## src/rtl/car_light_cmd_encoder_pkg.sv

```systemverilog
// Shared definitions for the driver-side light command path: command codes,
// button bit positions, light state encoding and the board clock rate.
package car_light_cmd_encoder_pkg;

  localparam int unsigned CLK_HZ = 12_000_000;

  localparam logic [3:0] CMD_IDLE   = 4'b0000;
  localparam logic [3:0] CMD_LEFT   = 4'b1000;
  localparam logic [3:0] CMD_RIGHT  = 4'b0001;
  localparam logic [3:0] CMD_HAZARD = 4'b0100;
  localparam logic [3:0] CMD_BRAKE  = 4'b0010;

  localparam int BTN_LEFT   = 3;
  localparam int BTN_HAZARD = 2;
  localparam int BTN_BRAKE  = 1;
  localparam int BTN_RIGHT  = 0;

  typedef enum logic [1:0] {
    ST_IDLE,
    ST_LEFT,
    ST_RIGHT,
    ST_HAZARD
  } light_state_t;

  function automatic logic [3:0] state_cmd(input light_state_t s);
    logic [3:0] cmd;
    case (s)
      ST_LEFT:   cmd = CMD_LEFT;
      ST_RIGHT:  cmd = CMD_RIGHT;
      ST_HAZARD: cmd = CMD_HAZARD;
      default:   cmd = CMD_IDLE;
    endcase
    return cmd;
  endfunction

  function automatic logic is_turn(input light_state_t s);
    return (s == ST_LEFT) || (s == ST_RIGHT);
  endfunction

endpackage

```

## src/rtl/car_light_cmd_encoder_btn_debounce.sv

```systemverilog
// Single raw button: two-flop synchroniser, counting debouncer and a one-cycle
// pulse on each rising edge of the debounced level.
module btn_debounce #(
  parameter int DEB_CYCLES = 240000,
  parameter int CNT_W      = 27
) (
  input  logic clk,
  input  logic rst,
  input  logic raw,
  output logic level,
  output logic press
);

  localparam logic [CNT_W-1:0] DEB_LAST = CNT_W'(DEB_CYCLES - 1);

  logic             sync_a;
  logic             sync_b;
  logic [CNT_W-1:0] count;

  always_ff @(posedge clk or posedge rst) begin
    if (rst) begin
      sync_a <= 1'b0;
      sync_b <= 1'b0;
    end else begin
      sync_a <= raw;
      sync_b <= sync_a;
    end
  end

  // Any sample that agrees with the current level restarts the hold count,
  // so only an uninterrupted run of DEB_CYCLES differing samples flips it.
  always_ff @(posedge clk or posedge rst) begin
    if (rst) begin
      level <= 1'b0;
      press <= 1'b0;
      count <= '0;
    end else begin
      press <= 1'b0;
      if (sync_b == level) begin
        count <= '0;
      end else if (count == DEB_LAST) begin
        level <= sync_b;
        press <= sync_b;
        count <= '0;
      end else begin
        count <= count + CNT_W'(1);
      end
    end
  end

endmodule

```

## src/rtl/car_light_cmd_encoder.sv

```systemverilog
// Turns four debounced buttons into the one-hot tail-light command, with
// latched turn/hazard state, turn self-cancel and a brake override.
module car_light_cmd_encoder
  import car_light_cmd_encoder_pkg::*;
#(
  parameter int DEB_CYCLES   = int'(CLK_HZ / 50),
  parameter int TURN_TIMEOUT = int'(CLK_HZ * 10),
  parameter int CNT_W        = 27
) (
  input  logic       CLK,
  input  logic       RST,
  input  logic [3:0] BTN,
  output logic [3:0] Switch,
  output logic       CmdChg
);

  localparam logic [CNT_W-1:0] TIMEOUT_LAST = CNT_W'(TURN_TIMEOUT - 1);

  logic [3:0]       level;
  logic [3:0]       press;
  light_state_t     state;
  light_state_t     state_next;
  logic [CNT_W-1:0] turn_timer;
  logic [CNT_W-1:0] timer_next;
  logic [3:0]       switch_next;
  logic             press_left;
  logic             press_right;
  logic             press_hazard;

  for (genvar i = 0; i < 4; i++) begin : g_btn
    btn_debounce #(
      .DEB_CYCLES(DEB_CYCLES),
      .CNT_W     (CNT_W)
    ) u_deb (
      .clk  (CLK),
      .rst  (RST),
      .raw  (BTN[i]),
      .level(level[i]),
      .press(press[i])
    );
  end

  // Only the brake level and the three latching presses drive the command.
  logic unused_btn_bits;
  assign unused_btn_bits = ^{level[BTN_LEFT], level[BTN_HAZARD], level[BTN_RIGHT],
                             press[BTN_BRAKE]};

  assign press_left   = press[BTN_LEFT];
  assign press_right  = press[BTN_RIGHT];
  assign press_hazard = press[BTN_HAZARD];

  // Hazard outranks turns; a simultaneous left+right press is treated as noise.
  always_comb begin
    state_next = state;
    if (press_hazard) begin
      state_next = (state == ST_HAZARD) ? ST_IDLE : ST_HAZARD;
    end else if (press_left && !press_right) begin
      case (state)
        ST_LEFT:   state_next = ST_IDLE;
        ST_HAZARD: state_next = ST_HAZARD;
        default:   state_next = ST_LEFT;
      endcase
    end else if (press_right && !press_left) begin
      case (state)
        ST_RIGHT:  state_next = ST_IDLE;
        ST_HAZARD: state_next = ST_HAZARD;
        default:   state_next = ST_RIGHT;
      endcase
    end

    if ((state_next == state) && is_turn(state) && (turn_timer == TIMEOUT_LAST)) begin
      state_next = ST_IDLE;
    end

    if (!is_turn(state_next) || (state_next != state)) begin
      timer_next = '0;
    end else begin
      timer_next = turn_timer + CNT_W'(1);
    end

    switch_next = level[BTN_BRAKE] ? CMD_BRAKE : state_cmd(state_next);
  end

  always_ff @(posedge CLK or posedge RST) begin
    if (RST) begin
      state      <= ST_IDLE;
      turn_timer <= '0;
      Switch     <= CMD_IDLE;
      CmdChg     <= 1'b0;
    end else begin
      state      <= state_next;
      turn_timer <= timer_next;
      Switch     <= switch_next;
      CmdChg     <= (switch_next != Switch);
    end
  end

endmodule

```

## config.mk

```make
export PLATFORM = asap7
export DESIGN_NAME = car_light_cmd_encoder
export DESIGN_NICKNAME = d
export VERILOG_FILES = /design/src/rtl/car_light_cmd_encoder_pkg.sv /design/src/rtl/car_light_cmd_encoder_btn_debounce.sv /design/src/rtl/car_light_cmd_encoder.sv
export SDC_FILE = /design/constraint.sdc
export NUM_CORES = 1
export LEC_CHECK = 0
export BUFFER_PORTS_ARGS = -buffer_cell BUFx2_ASAP7_75t_R
export CAP_MARGIN = 25
export CORE_MARGIN = 1
export CORE_UTILIZATION = 46
export CORNER = BC
export CTS_CLUSTER_DIAMETER = 20
export DETAILED_ROUTE_END_ITERATION = 10
export GPL_TIMING_DRIVEN = 0
export PLACE_DENSITY = 0.66
export SLEW_MARGIN = 20
export SYNTH_ARGS = -nofsm -noshare
export SYNTH_HDL_FRONTEND = slang
export SYNTH_SLANG_ARGS = --single-unit
```

## constraint.sdc

```tcl
# times in ps, capacitances in fF
create_clock -name CLK -period 320 [get_ports CLK]
set_input_delay 32 -clock CLK [delete_from_list [all_inputs] [get_ports CLK]]
set_output_delay 32 -clock CLK [all_outputs]
set_load 5 [all_outputs]
```

==> results of run 1 <==
==> cell usage in the layout (no fill, tap or decap), drive strengths merged <==
master and n:
BUF 66, OA211 2, AOI21 5, OAI22 1, OR3 53, OA21 2, AO221 2, AND2 32
NAND2 72, AND5 12, AND3 119, NOR2 10, OR2 36, TIEHI 157, AO32 1, AO21 4
XOR2 34, INV 53, OAI21 29, OR4 17, OR5 14, DFFASRHQN 157, XNOR2 5, AND4 20
==> logic make-up after synthesis <==
family / count (synthesis) / share of synthesized area [%]
buffers and inverters: 54 / 2.67
flip-flops: 157 / 54.4
AO/OA/AOI/OAI: 46 / 4.85
XOR/XNOR: 39 / 5.73
AND/OR/NAND/NOR: 385 / 32.3
other: 1 / 0.0400
==> area by class of cell <==
cell class	count	area (sq um)	share of cell area [%]
plain buffers	13	1.12	0.882
clock buffers	19	3.72	2.92
clock inverters	12	1.08	0.847
inverters	41	1.84	1.44
multi-input cells	470	46.9	36.8
flip-flops and latches	157	59.5	46.7
well taps	112	3.27	2.56
tie cells	157	6.87	5.39
repair buffers	34	3.03	2.38
==> routing by layer <==
metal | vias to the layer above | track usage (%) | part of all wire [%]
M1 | 2640 | - | -
M2 | 3899 | 17.7 | 42
M6 | 0 | 0 | 0
M7 | - | 0 | 0
M4 | 23 | 1.90 | 5.9
M5 | 0 | 1.70 | 1.3
M3 | 238 | 14.6 | 51
==> critical path, cell delays in order, from the launching register on <==
cell	delay (ps)
DFFASRHQNx1	48
OR5x1	38
OR5x1	44
OR5x2	51
OR5x1	45
OR3x2	30
XOR2x2	25
AND2x2	14
==> flip-flops by register name, indices dropped and copies added, names as in the netlist <==
name,flops
CmdChg,1
Switch,4
g_btn.u_deb.count,108
g_btn.u_deb.level,4
g_btn.u_deb.press,3
g_btn.u_deb.sync_a,4
g_btn.u_deb.sync_b,4
state,2
turn_timer,27
==> what timing repair did <==
action / 4_1_cts / 5_1_grt
hold buffers: 17 / 1
endpoints found under the setup margin: 1 / 2
setup buffers: 1 / 3
pin swaps: 1 / 0
hold endpoints to repair: 44 / 1
==> worst max path at each step <==
stage,endpoint,cells past startpoint,slack (ps),start
after floorplan,g_btn[1].u_deb.count[26],7,10,g_btn[1].u_deb.count[0]
after CTS,g_btn[1].u_deb.count[26],7,3,g_btn[1].u_deb.count[0]
after global placement,g_btn[1].u_deb.count[26],7,-5,g_btn[1].u_deb.count[0]
after detailed placement,g_btn[1].u_deb.count[26],7,-5,g_btn[1].u_deb.count[0]
final,g_btn[1].u_deb.count[26],7,5,g_btn[1].u_deb.count[3]
after global routing,g_btn[1].u_deb.count[26],7,-0.6,g_btn[1].u_deb.count[1]
==> power groups by stage <==
stage               registers [W]  clock network [W]   logic, W
floorplan                0.000440                  0  0.0000515
global placement         0.000441                  0  0.0000582
detailed placement       0.000441                  0  0.0000622
CTS                      0.000431           0.000662  0.0000667
global route             0.000430           0.000687  0.0000730
finish                   0.000430           0.000654  0.0000681
==> through the flow <==
step           worst slack (ps)  hold WS (ps)  std cells  total power [W]
6_report                   4.72         0.229       1015          0.00115
5_1_grt                  -0.567         0.808       1015          0.00119
4_1_cts                    3.15          1.75       1011          0.00116
3_5_place_dp              -5.48          31.3        962         0.000503
3_3_place_gp              -5.00          31.0        960         0.000499
2_1_floorplan              10.2          22.0        838         0.000492
==> out/metrics.cfg, run 1 <==
[outcome]
status = finished, final reports clean

[placed_design]
placed_area_sq_um = 121
port_buffers = 10
gp_congestion = 0.536
hpwl_um = 1180

[detailed_routing]
m2_length_um = 730
drtAntennaViolNets = 0
wire_per_inst_um = 1.71
vias_per_cell = 6.70
wl_um = 1740
drt_iter0_drc = 153
m3WireLength_um = 879
wl_m4_um = 103
vias = 6800
dr.pass1.iters = 3
drcViolationCount = 0

[die]
rows = 56
die-width_um = 17.4
coreArea_sq_um = 233
die_h_um = 17.4
ios = 11
start_util_pct = 47.0
dieArea_sq_um = 303

[clock_network]
cts-buffers-inserted = 17
cts.sinks = 157
clkTransAtPathRegs_ps = 13
htree_levels = 4
tritoncts = built
ctsResizeCount = 0
ctsLongestPathBuffers = 2
root_buffer = BUFx4
insertion_delay_ps = 66

[power_and_ir_drop]
swShare_pct = 31.4
p_int_w = 0.000791
clkPwrFrac_pct = 56.8
p_seq_share_pct = 37.3
power_switching_w = 0.000361
leakage_nw = 58.0
p_comb_share_pct = 5.9
p_per_area_mw_per_mm2 = 9050
ir_drop_v = 0.00346

[cells_and_area]
num-fill-cells = 1230
final_cell_area_sq_um = 127
syn2layout_area_growth_pct = 16.4
drive_gt1_share_pct = 21.6
final_util_pct = 54.7
n_antenna_cell = 0
nets = 897

[yosys]
yosys_warnings = 1
synth_top_area_share_pct = 54.4
synth_cell_type_count = 33
ys_seq_area_share_pct = 54.4
netlist_top_cells_area = DFFASRHQNx1, AND3x1, NAND2x1
ys_seq_elements = 157
yosys-top-cells-count = DFFASRHQNx1, AND3x1, NAND2x1
ys_dominant_reg_cell = DFFASRHQNx1
syn_inst = 682
synth_area_sq_um = 109
synth.most_common_cell = DFFASRHQNx1
syn_avg_cell_area_sq_um = 0.160
synth-async-reset-ratio_pct = 100
synth_area_leader_cell = DFFASRHQNx1

[setup_path]
critPathKind = flop to flop
cp.required_ps = 368
cp-end-kind = flop
cp-start-kind = flop
regToRegEndpoint = g_btn[1].u_deb.count[26]
rr_startpoint = g_btn[1].u_deb.count[3]
ff2ff_path_depth = 7
r2r_setup_slack_ps = 5
arrival_ps = 364
critPathMaxFanout = 7

[sta]
drv_slew = 0
fmax_ghz = 3.17
timing_worst_slew_pin_value_ps = 89.2
setup_tns_ps = 0
fin_crit_ps = 315
grt_setup_unrepaired = yes
setup-violations-final = 0
fin_crit_sh_pct = 98.5
finalHoldViolations = 0
slew_headroom_pct = 72.1
clock_skew_ps = 8.15

[global_route]
grt_pass1_vias = 6399
grt_max_degree = 64
overflow = 0
grt_pass1_wl_um = 2930
grt_usage_pct = 7.32

[hold_path]
hold_path_class = input pin to asynchronous set/reset pin

[job]
cap_viol_max_count = 0

Power figures use the tool's default switching activity.
==> inputs of run 2 (changes only) <==
--- a/config.mk
+++ b/config.mk
@@ -5,13 +5,13 @@
 export SDC_FILE = /design/constraint.sdc
 export NUM_CORES = 1
 export LEC_CHECK = 0
-export BUFFER_PORTS_ARGS = -buffer_cell BUFx2_ASAP7_75t_R
 export CAP_MARGIN = 25
 export CORE_MARGIN = 1
 export CORE_UTILIZATION = 46
 export CORNER = BC
 export CTS_CLUSTER_DIAMETER = 20
 export DETAILED_ROUTE_END_ITERATION = 10
+export DONT_BUFFER_PORTS = 1
 export GPL_TIMING_DRIVEN = 0
 export PLACE_DENSITY = 0.66
 export SLEW_MARGIN = 20
==> run 2 against run 1 <==
  * Clock power grew 10%
  * Wire length grew 2.0%
  * Critical endpoint unchanged
  * Clock-buffer cell count grew 7
  * Core utilization is essentially flat
==> out/metrics.cfg, run 2 (same netlist as run 1, synthesis figures left out) <==
[cells_and_area]
reg_top3 = g_btn.u_deb.count x108, turn_timer x27
finalNonFillerCells = 1005  ; -0.99%
nets = 889  ; -0.89%
syn2layout_area_growth_pct = 16.4  ; about the same
largest-register = g_btn.u_deb.count
drive_gt1_share_pct = 20.7  ; -0.88 points
largest_register_ffs = 108  ; unchanged
n_antenna_cell = 0  ; unchanged
final_cell_mix = DFFASRHQNx1, TIEHIx1, AND3x1

[die]
die_h_um = 17.4  ; unchanged
rows = 56  ; unchanged
die-width_um = 17.4  ; unchanged
coreArea_sq_um = 233  ; unchanged
ios = 11  ; unchanged
start_util_pct = 47.0  ; unchanged
dieArea_sq_um = 303  ; unchanged

[sta]
drv_slew = 0  ; unchanged
fmax_ghz = 3.20  ; +0.84%
setup_tns_ps = 0  ; unchanged
clock_skew_ps = 5.21  ; -2.94 ps
finalHoldViolations = 0  ; unchanged
fin_crit_ps = 313  ; -2.63 ps
grt_setup_unrepaired = no
setup-violations-final = 0  ; unchanged
fin_crit_sh_pct = 97.7  ; -0.82 points
timing_worst_slew_pin_value_ps = 129  ; +40.2 ps
slew_headroom_pct = 59.6  ; -13 points

[setup_path]
worstPathCellList = OR5x1 -> OR5x1 -> OR5x2 -> OR5x1 -> OR3x2 -> XOR2x2 -> AND2x2
cpLargestDelayFamily = simple AND/OR/NAND/NOR gates
cp-start-kind = flop
crit_path_frequent_cell = OR5x1
cpPeakStageDelay_ps = 51  ; about the same
cp.required_ps = 367  ; about the same
critPathMaxFanout = 7  ; unchanged
worst_path_max_delay_cell = OR5x2
cp-end-kind = flop
startpoint = g_btn[1].u_deb.count[3]
ff2ff_path_depth = 7  ; unchanged
rr_startpoint = g_btn[1].u_deb.count[3]
critPathKind = flop to flop
arrival_ps = 360  ; -4 ps
path_depth = 7  ; unchanged
cp.buffers_inverters = 0  ; unchanged

[detailed_routing]
drcViolationCount = 0  ; unchanged
vias = 6958  ; +2.3%
drtAntennaViolNets = 0  ; unchanged
dr.pass1.iters = 4  ; +1
drt_iter0_drc = 89  ; -42%
wire_per_inst_um = 1.76  ; +3.0%
vias_per_cell = 6.92  ; +3.3%
wl_um = 1770  ; +2.0%

[clock_network]
ctsLongestPathBuffers = 2  ; unchanged
clkTransAtPathRegs_ps = 15  ; +2 ps
root_buffer = BUFx4
tritoncts = built
cts.sinks = 157  ; unchanged
insertion_delay_ps = 63  ; -3 ps
htree_levels = 4  ; unchanged
ctsResizeCount = 0  ; unchanged
cts-buffers-inserted = 17  ; unchanged

[placed_design]
dp_cells = 952  ; -1.0%
port_buffers = 0  ; -10
hpwl_um = 1230  ; +4.5%
gp_congestion = 0.544  ; +1.6%

[power_and_ir_drop]
p_per_area_mw_per_mm2 = 9580  ; +5.9%
power_w = 0.00122  ; +5.9%
ir_drop_v = 0.00397  ; +15%
leakage_nw = 58.1  ; +0.18%

[hold_path]
min_from = BTN[2]
hold_path_depth = 4
hold_path_class = input pin to flop

[global_route]
grt_usage_pct = 7.25  ; -0.064 points
grt_pass1_vias = 6642  ; +3.8%
grt_max_degree = 66  ; +3.1%
grt_pass1_wl_um = 2970  ; +1.6%
overflow = 0  ; unchanged

[job]
cap_viol_max_count = 0  ; unchanged

[outcome]
status = finished, final reports clean

## run 2: layer usage
| metal | share of wire (%) | wire [um] | vias up | GRT usage (%) |
|---|---|---|---|---|
| M3 | 54 | 950 | 245 | 15.5 |
| M4 | 5.8 | 103 | 19 | 2.04 |
| M1 | - | - | 2622 | - |
| M5 | 1.0 | 18 | 0 | 1.42 |
| M2 | 39 | 696 | 4072 | 16.4 |
| M6 | 0 | 0 | 0 | 0 |
| M7 | 0 | 0 | - | 0 |
## run 2: power breakdown
part	switching (W)	leakage, nW	total [W]	internal [W]
Clock	0.000271	5.01	0.000720	0.000449
Sequential	0.00000737	15.8	0.000430	0.000423
Combinational	0.0000475	37.3	0.0000693	0.0000217
## run 2: worst register-to-register path, stage by stage (launching register included)
cell and delay (ps):
DFFASRHQNx1 48, OR5x1 39, OR5x1 45, OR5x2 52, OR5x1 46, OR3x2 30, XOR2x2 25, AND2x2 14
## run 2: repair_timing
action | in CTS | in global routing
pin swaps | 1 | 0
hold endpoints to repair | 43 | 0
endpoints found under the setup margin | 1 | 1
setup buffers | 1 | 3
hold buffers | 20 | 0
## run 2: path summary, 6_finish.rpt
| check | to | slack (ps) |
|---|---|---|
| setup / recovery | g_btn[1].u_deb.count[26] | 7 |
| hold / removal | g_btn[2].u_deb.sync_a | 3 |
| setup reg to reg | g_btn[1].u_deb.count[26] | 7 |
| hold reg to reg | g_btn[0].u_deb.sync_b | 32 |
| max in group asynchronous | turn_timer[12] | 245 |
| min in group asynchronous | g_btn[3].u_deb.count[11] | 11 |
## run 2: area by class of cell
type | instances | area, sq um
fill | 1135 | 105
sequential | 157 | 59.5
multi-input combinational | 470 | 46.9
tie | 157 | 6.87
clock buffer | 26 | 5.13
tap | 112 | 3.27
timing repair buffer | 26 | 2.45
inverter | 41 | 1.84
buffer | 13 | 1.12
clock inverter | 3 | 0.233
## run 2: per-stage QoR
stage	instance area (sq um)	util (%)	hold WS [ps]	worst slack, ps
after floorplan	116	-	22.0	10.2
after global placement	119	51.3	22.1	-1.05
after detailed placement	120	51.6	22.1	-3.59
after CTS	127	54.6	1.88	2.33
after global routing	127	54.7	1.20	0.435
final	127	54.7	2.76	7.35
==> inputs of run 3 (changes only) <==
--- a/config.mk
+++ b/config.mk
@@ -6,7 +6,8 @@
 export NUM_CORES = 1
 export LEC_CHECK = 0
 export CAP_MARGIN = 25
-export CORE_MARGIN = 1
+export CORE_ASPECT_RATIO = 1.1
+export CORE_MARGIN = 2
 export CORE_UTILIZATION = 46
 export CORNER = BC
 export CTS_CLUSTER_DIAMETER = 20
==> run 3 against run 2 <==
  * Flip-flop and latch count did not move
  * Cell area decreased by 0.39%
  * Clock power down 9.7%
  * Sequential power hardly changed
  * Largest cell class unchanged
  * Largest power group unchanged
  * Highest routed layer unchanged
==> out/metrics.cfg, run 3 (same netlist as run 1, synthesis figures left out) <==
[outcome]
status = finished, final reports clean

[global_route]
grt_max_degree = 63  ; -4.5%
grt_usage_pct = 5.92  ; -1.3 points
grt_pass1_vias = 6636  ; -0.090%
overflow = 0  ; unchanged
grt_pass1_wl_um = 3050  ; +2.7%

[die]
rows = 59  ; +5.4%
die_h_um = 20.2  ; +16%
ios = 11  ; unchanged
dieArea_sq_um = 377  ; +24%
die-width_um = 18.7  ; +7.4%
start_util_pct = 46.9  ; -0.085 points
coreArea_sq_um = 233  ; +0.18%

[power_and_ir_drop]
p_comb_share_pct = 5.9  ; +0.2 points
p_per_area_mw_per_mm2 = 9050  ; -5.5%
clkPwrFrac_pct = 56.6  ; -2.4 points
power_w = 0.00115  ; -5.9%
p_int_w = 0.000804  ; -10%
ir_drop_v = 0.00399  ; +0.63%
p_seq_share_pct = 37.5  ; +2.2 points
swShare_pct = 30.0  ; +3.3 points
power_switching_w = 0.000344  ; +5.6%
leakage_nw = 57.4  ; -1.3%

[setup_path]
arrival_ps = 360  ; about the same
rr_startpoint = g_btn[1].u_deb.count[2]
startpoint = g_btn[1].u_deb.count[2]
critPathKind = flop to flop
regToRegEndpoint = g_btn[1].u_deb.count[26]
critPathCapture = g_btn[1].u_deb.count[26]
cp-start-kind = flop
ff2ff_path_depth = 7  ; unchanged
cp.required_ps = 367  ; about the same
critPathMaxFanout = 7  ; unchanged
r2r_setup_slack_ps = 7  ; about the same
cp-end-kind = flop

[detailed_routing]
dr.pass1.iters = 3  ; -1
drcViolationCount = 0  ; unchanged
drtAntennaViolNets = 0  ; unchanged
wire_per_inst_um = 1.78  ; +0.88%
vias_per_cell = 6.93  ; about the same
wl_um = 1800  ; +1.6%
vias = 7010  ; +0.75%
drt_iter0_drc = 228  ; +160%

[sta]
timing_worst_slew_pin_value_ps = 196  ; +66.2 ps
finalHoldViolations = 0  ; unchanged
slew_headroom_pct = 38.9  ; -21 points
clock_skew_ps = 7.78  ; +2.57 ps
fin_crit_sh_pct = 97.7  ; about the same
worst_slack_ps = 7.23  ; -0.123 ps
fin_crit_ps = 313  ; +0.123 ps
fmax_ghz = 3.20  ; about the same
setup-violations-final = 0  ; unchanged
drv_slew = 0  ; unchanged
hold_ws_ps = 2.03  ; -0.731 ps

[cells_and_area]
final_cell_area_sq_um = 127  ; -0.39%
n_antenna_cell = 0  ; unchanged
drive_gt1_share_pct = 20.8  ; +0.089 points
syn2layout_area_growth_pct = 16.0
final_util_pct = 54.4  ; -0.31 points
final_cell_mix = DFFASRHQNx1, TIEHIx1, AND3x1
largest_register_ffs = 108  ; unchanged
nets = 888  ; -0.11%
largest-register = g_btn.u_deb.count
reg_top3 = g_btn.u_deb.count x108, turn_timer x27

[placed_design]
hpwl_um = 1240  ; +0.68%
gp_congestion = 0.538  ; -1.1%
placed_area_sq_um = 120  ; +0.15%
pre_cts_ws_ps = -4.62  ; -1.03 ps
port_buffers = 0  ; unchanged

[clock_network]
tritoncts = built
htree_levels = 4  ; unchanged
insertion_delay_ps = 66  ; +3 ps
clkTransAtPathRegs_ps = 12  ; -3 ps
cts-buffers-inserted = 17  ; unchanged
ctsResizeCount = 0  ; unchanged
root_buffer = BUFx4
cts.sinks = 157  ; unchanged
ctsLongestPathBuffers = 2  ; unchanged

[hold_path]
hold_path_class = input pin to flop

[job]
cap_viol_max_count = 0  ; unchanged

==> run 3: changes by cell type in the layout (fill, tap and decap cells not counted), sizes merged <==
cell and delta:
INV +6, BUF -5
==> run 3: routing by layer <==
metal / track usage [%] / wire [um] / vias to the layer above
M1: - / - / 2621
M2: 13.1 / 685 / 4061
M3: 12.7 / 969 / 309
M4: 1.73 / 119 / 19
M5: 1.24 / 22 / 0
M6: 0 / 0 / 0
M7: 0 / 0 / -
==> run 3: how the worst min path moves through the flow <==
stage           start               endpoint  slack [ps]  depth (start not counted)
2_1_floorplan  BTN[0]  g_btn[0].u_deb.sync_a          22                          0
4_1_cts        BTN[2]  g_btn[2].u_deb.sync_a           1                          4
3_3_place_gp   BTN[2]  g_btn[2].u_deb.sync_a          22                          0
3_5_place_dp   BTN[2]  g_btn[2].u_deb.sync_a          22                          0
5_1_grt        BTN[0]  g_btn[0].u_deb.sync_a         0.4                          4
6_report       BTN[2]  g_btn[2].u_deb.sync_a           2                          4
==> run 3: area by class of cell <==
cell class | instances | area (sq um)
flip-flops and latches | 157 | 59.5
clock inverters | 9 | 0.744
tie cells | 157 | 6.87
repair buffers | 25 | 2.36
fillers | 1181 | 106
plain buffers | 13 | 1.12
multi-input cells | 470 | 46.9
inverters | 41 | 1.84
clock buffers | 22 | 4.04
well taps | 118 | 3.44
==> run 3: what timing repair did <==
item | CTS | global route
pin swaps | 1 | 1
endpoints found under the hold margin | 62 | 0
hold buffers | 20 | 0
setup endpoints to repair | 1 | 2
setup buffers | 1 | 2
==> run 3: metrics by stage <==
| step | TNS [ps] | instances |
|---|---|---|
| after detailed placement | -4.62 | 958 |
| final | 0 | 1012 |
| after global routing | -0.0510 | 1012 |
| after floorplan | 0 | 838 |
| after CTS | 0 | 1010 |
| after global placement | -1.19 | 956 |
==> run 3: critical path: stages (launching register included) <==
cell	delay [ps]
DFFASRHQNx1	49
OR5x1	37
OR5x1	45
OR5x2	52
OR5x1	46
OR3x2	30
XOR2x2	25
AND2x2	14
==> run 3: power groups by stage <==
stage | clock (W) | sequential [W] | combinational, W
floorplan | 0 | 0.000440 | 0.0000515
global placement | 0 | 0.000441 | 0.0000565
detailed placement | 0 | 0.000441 | 0.0000606
CTS | 0.000658 | 0.000431 | 0.0000662
global route | 0.000683 | 0.000431 | 0.0000723
finish | 0.000650 | 0.000431 | 0.0000676
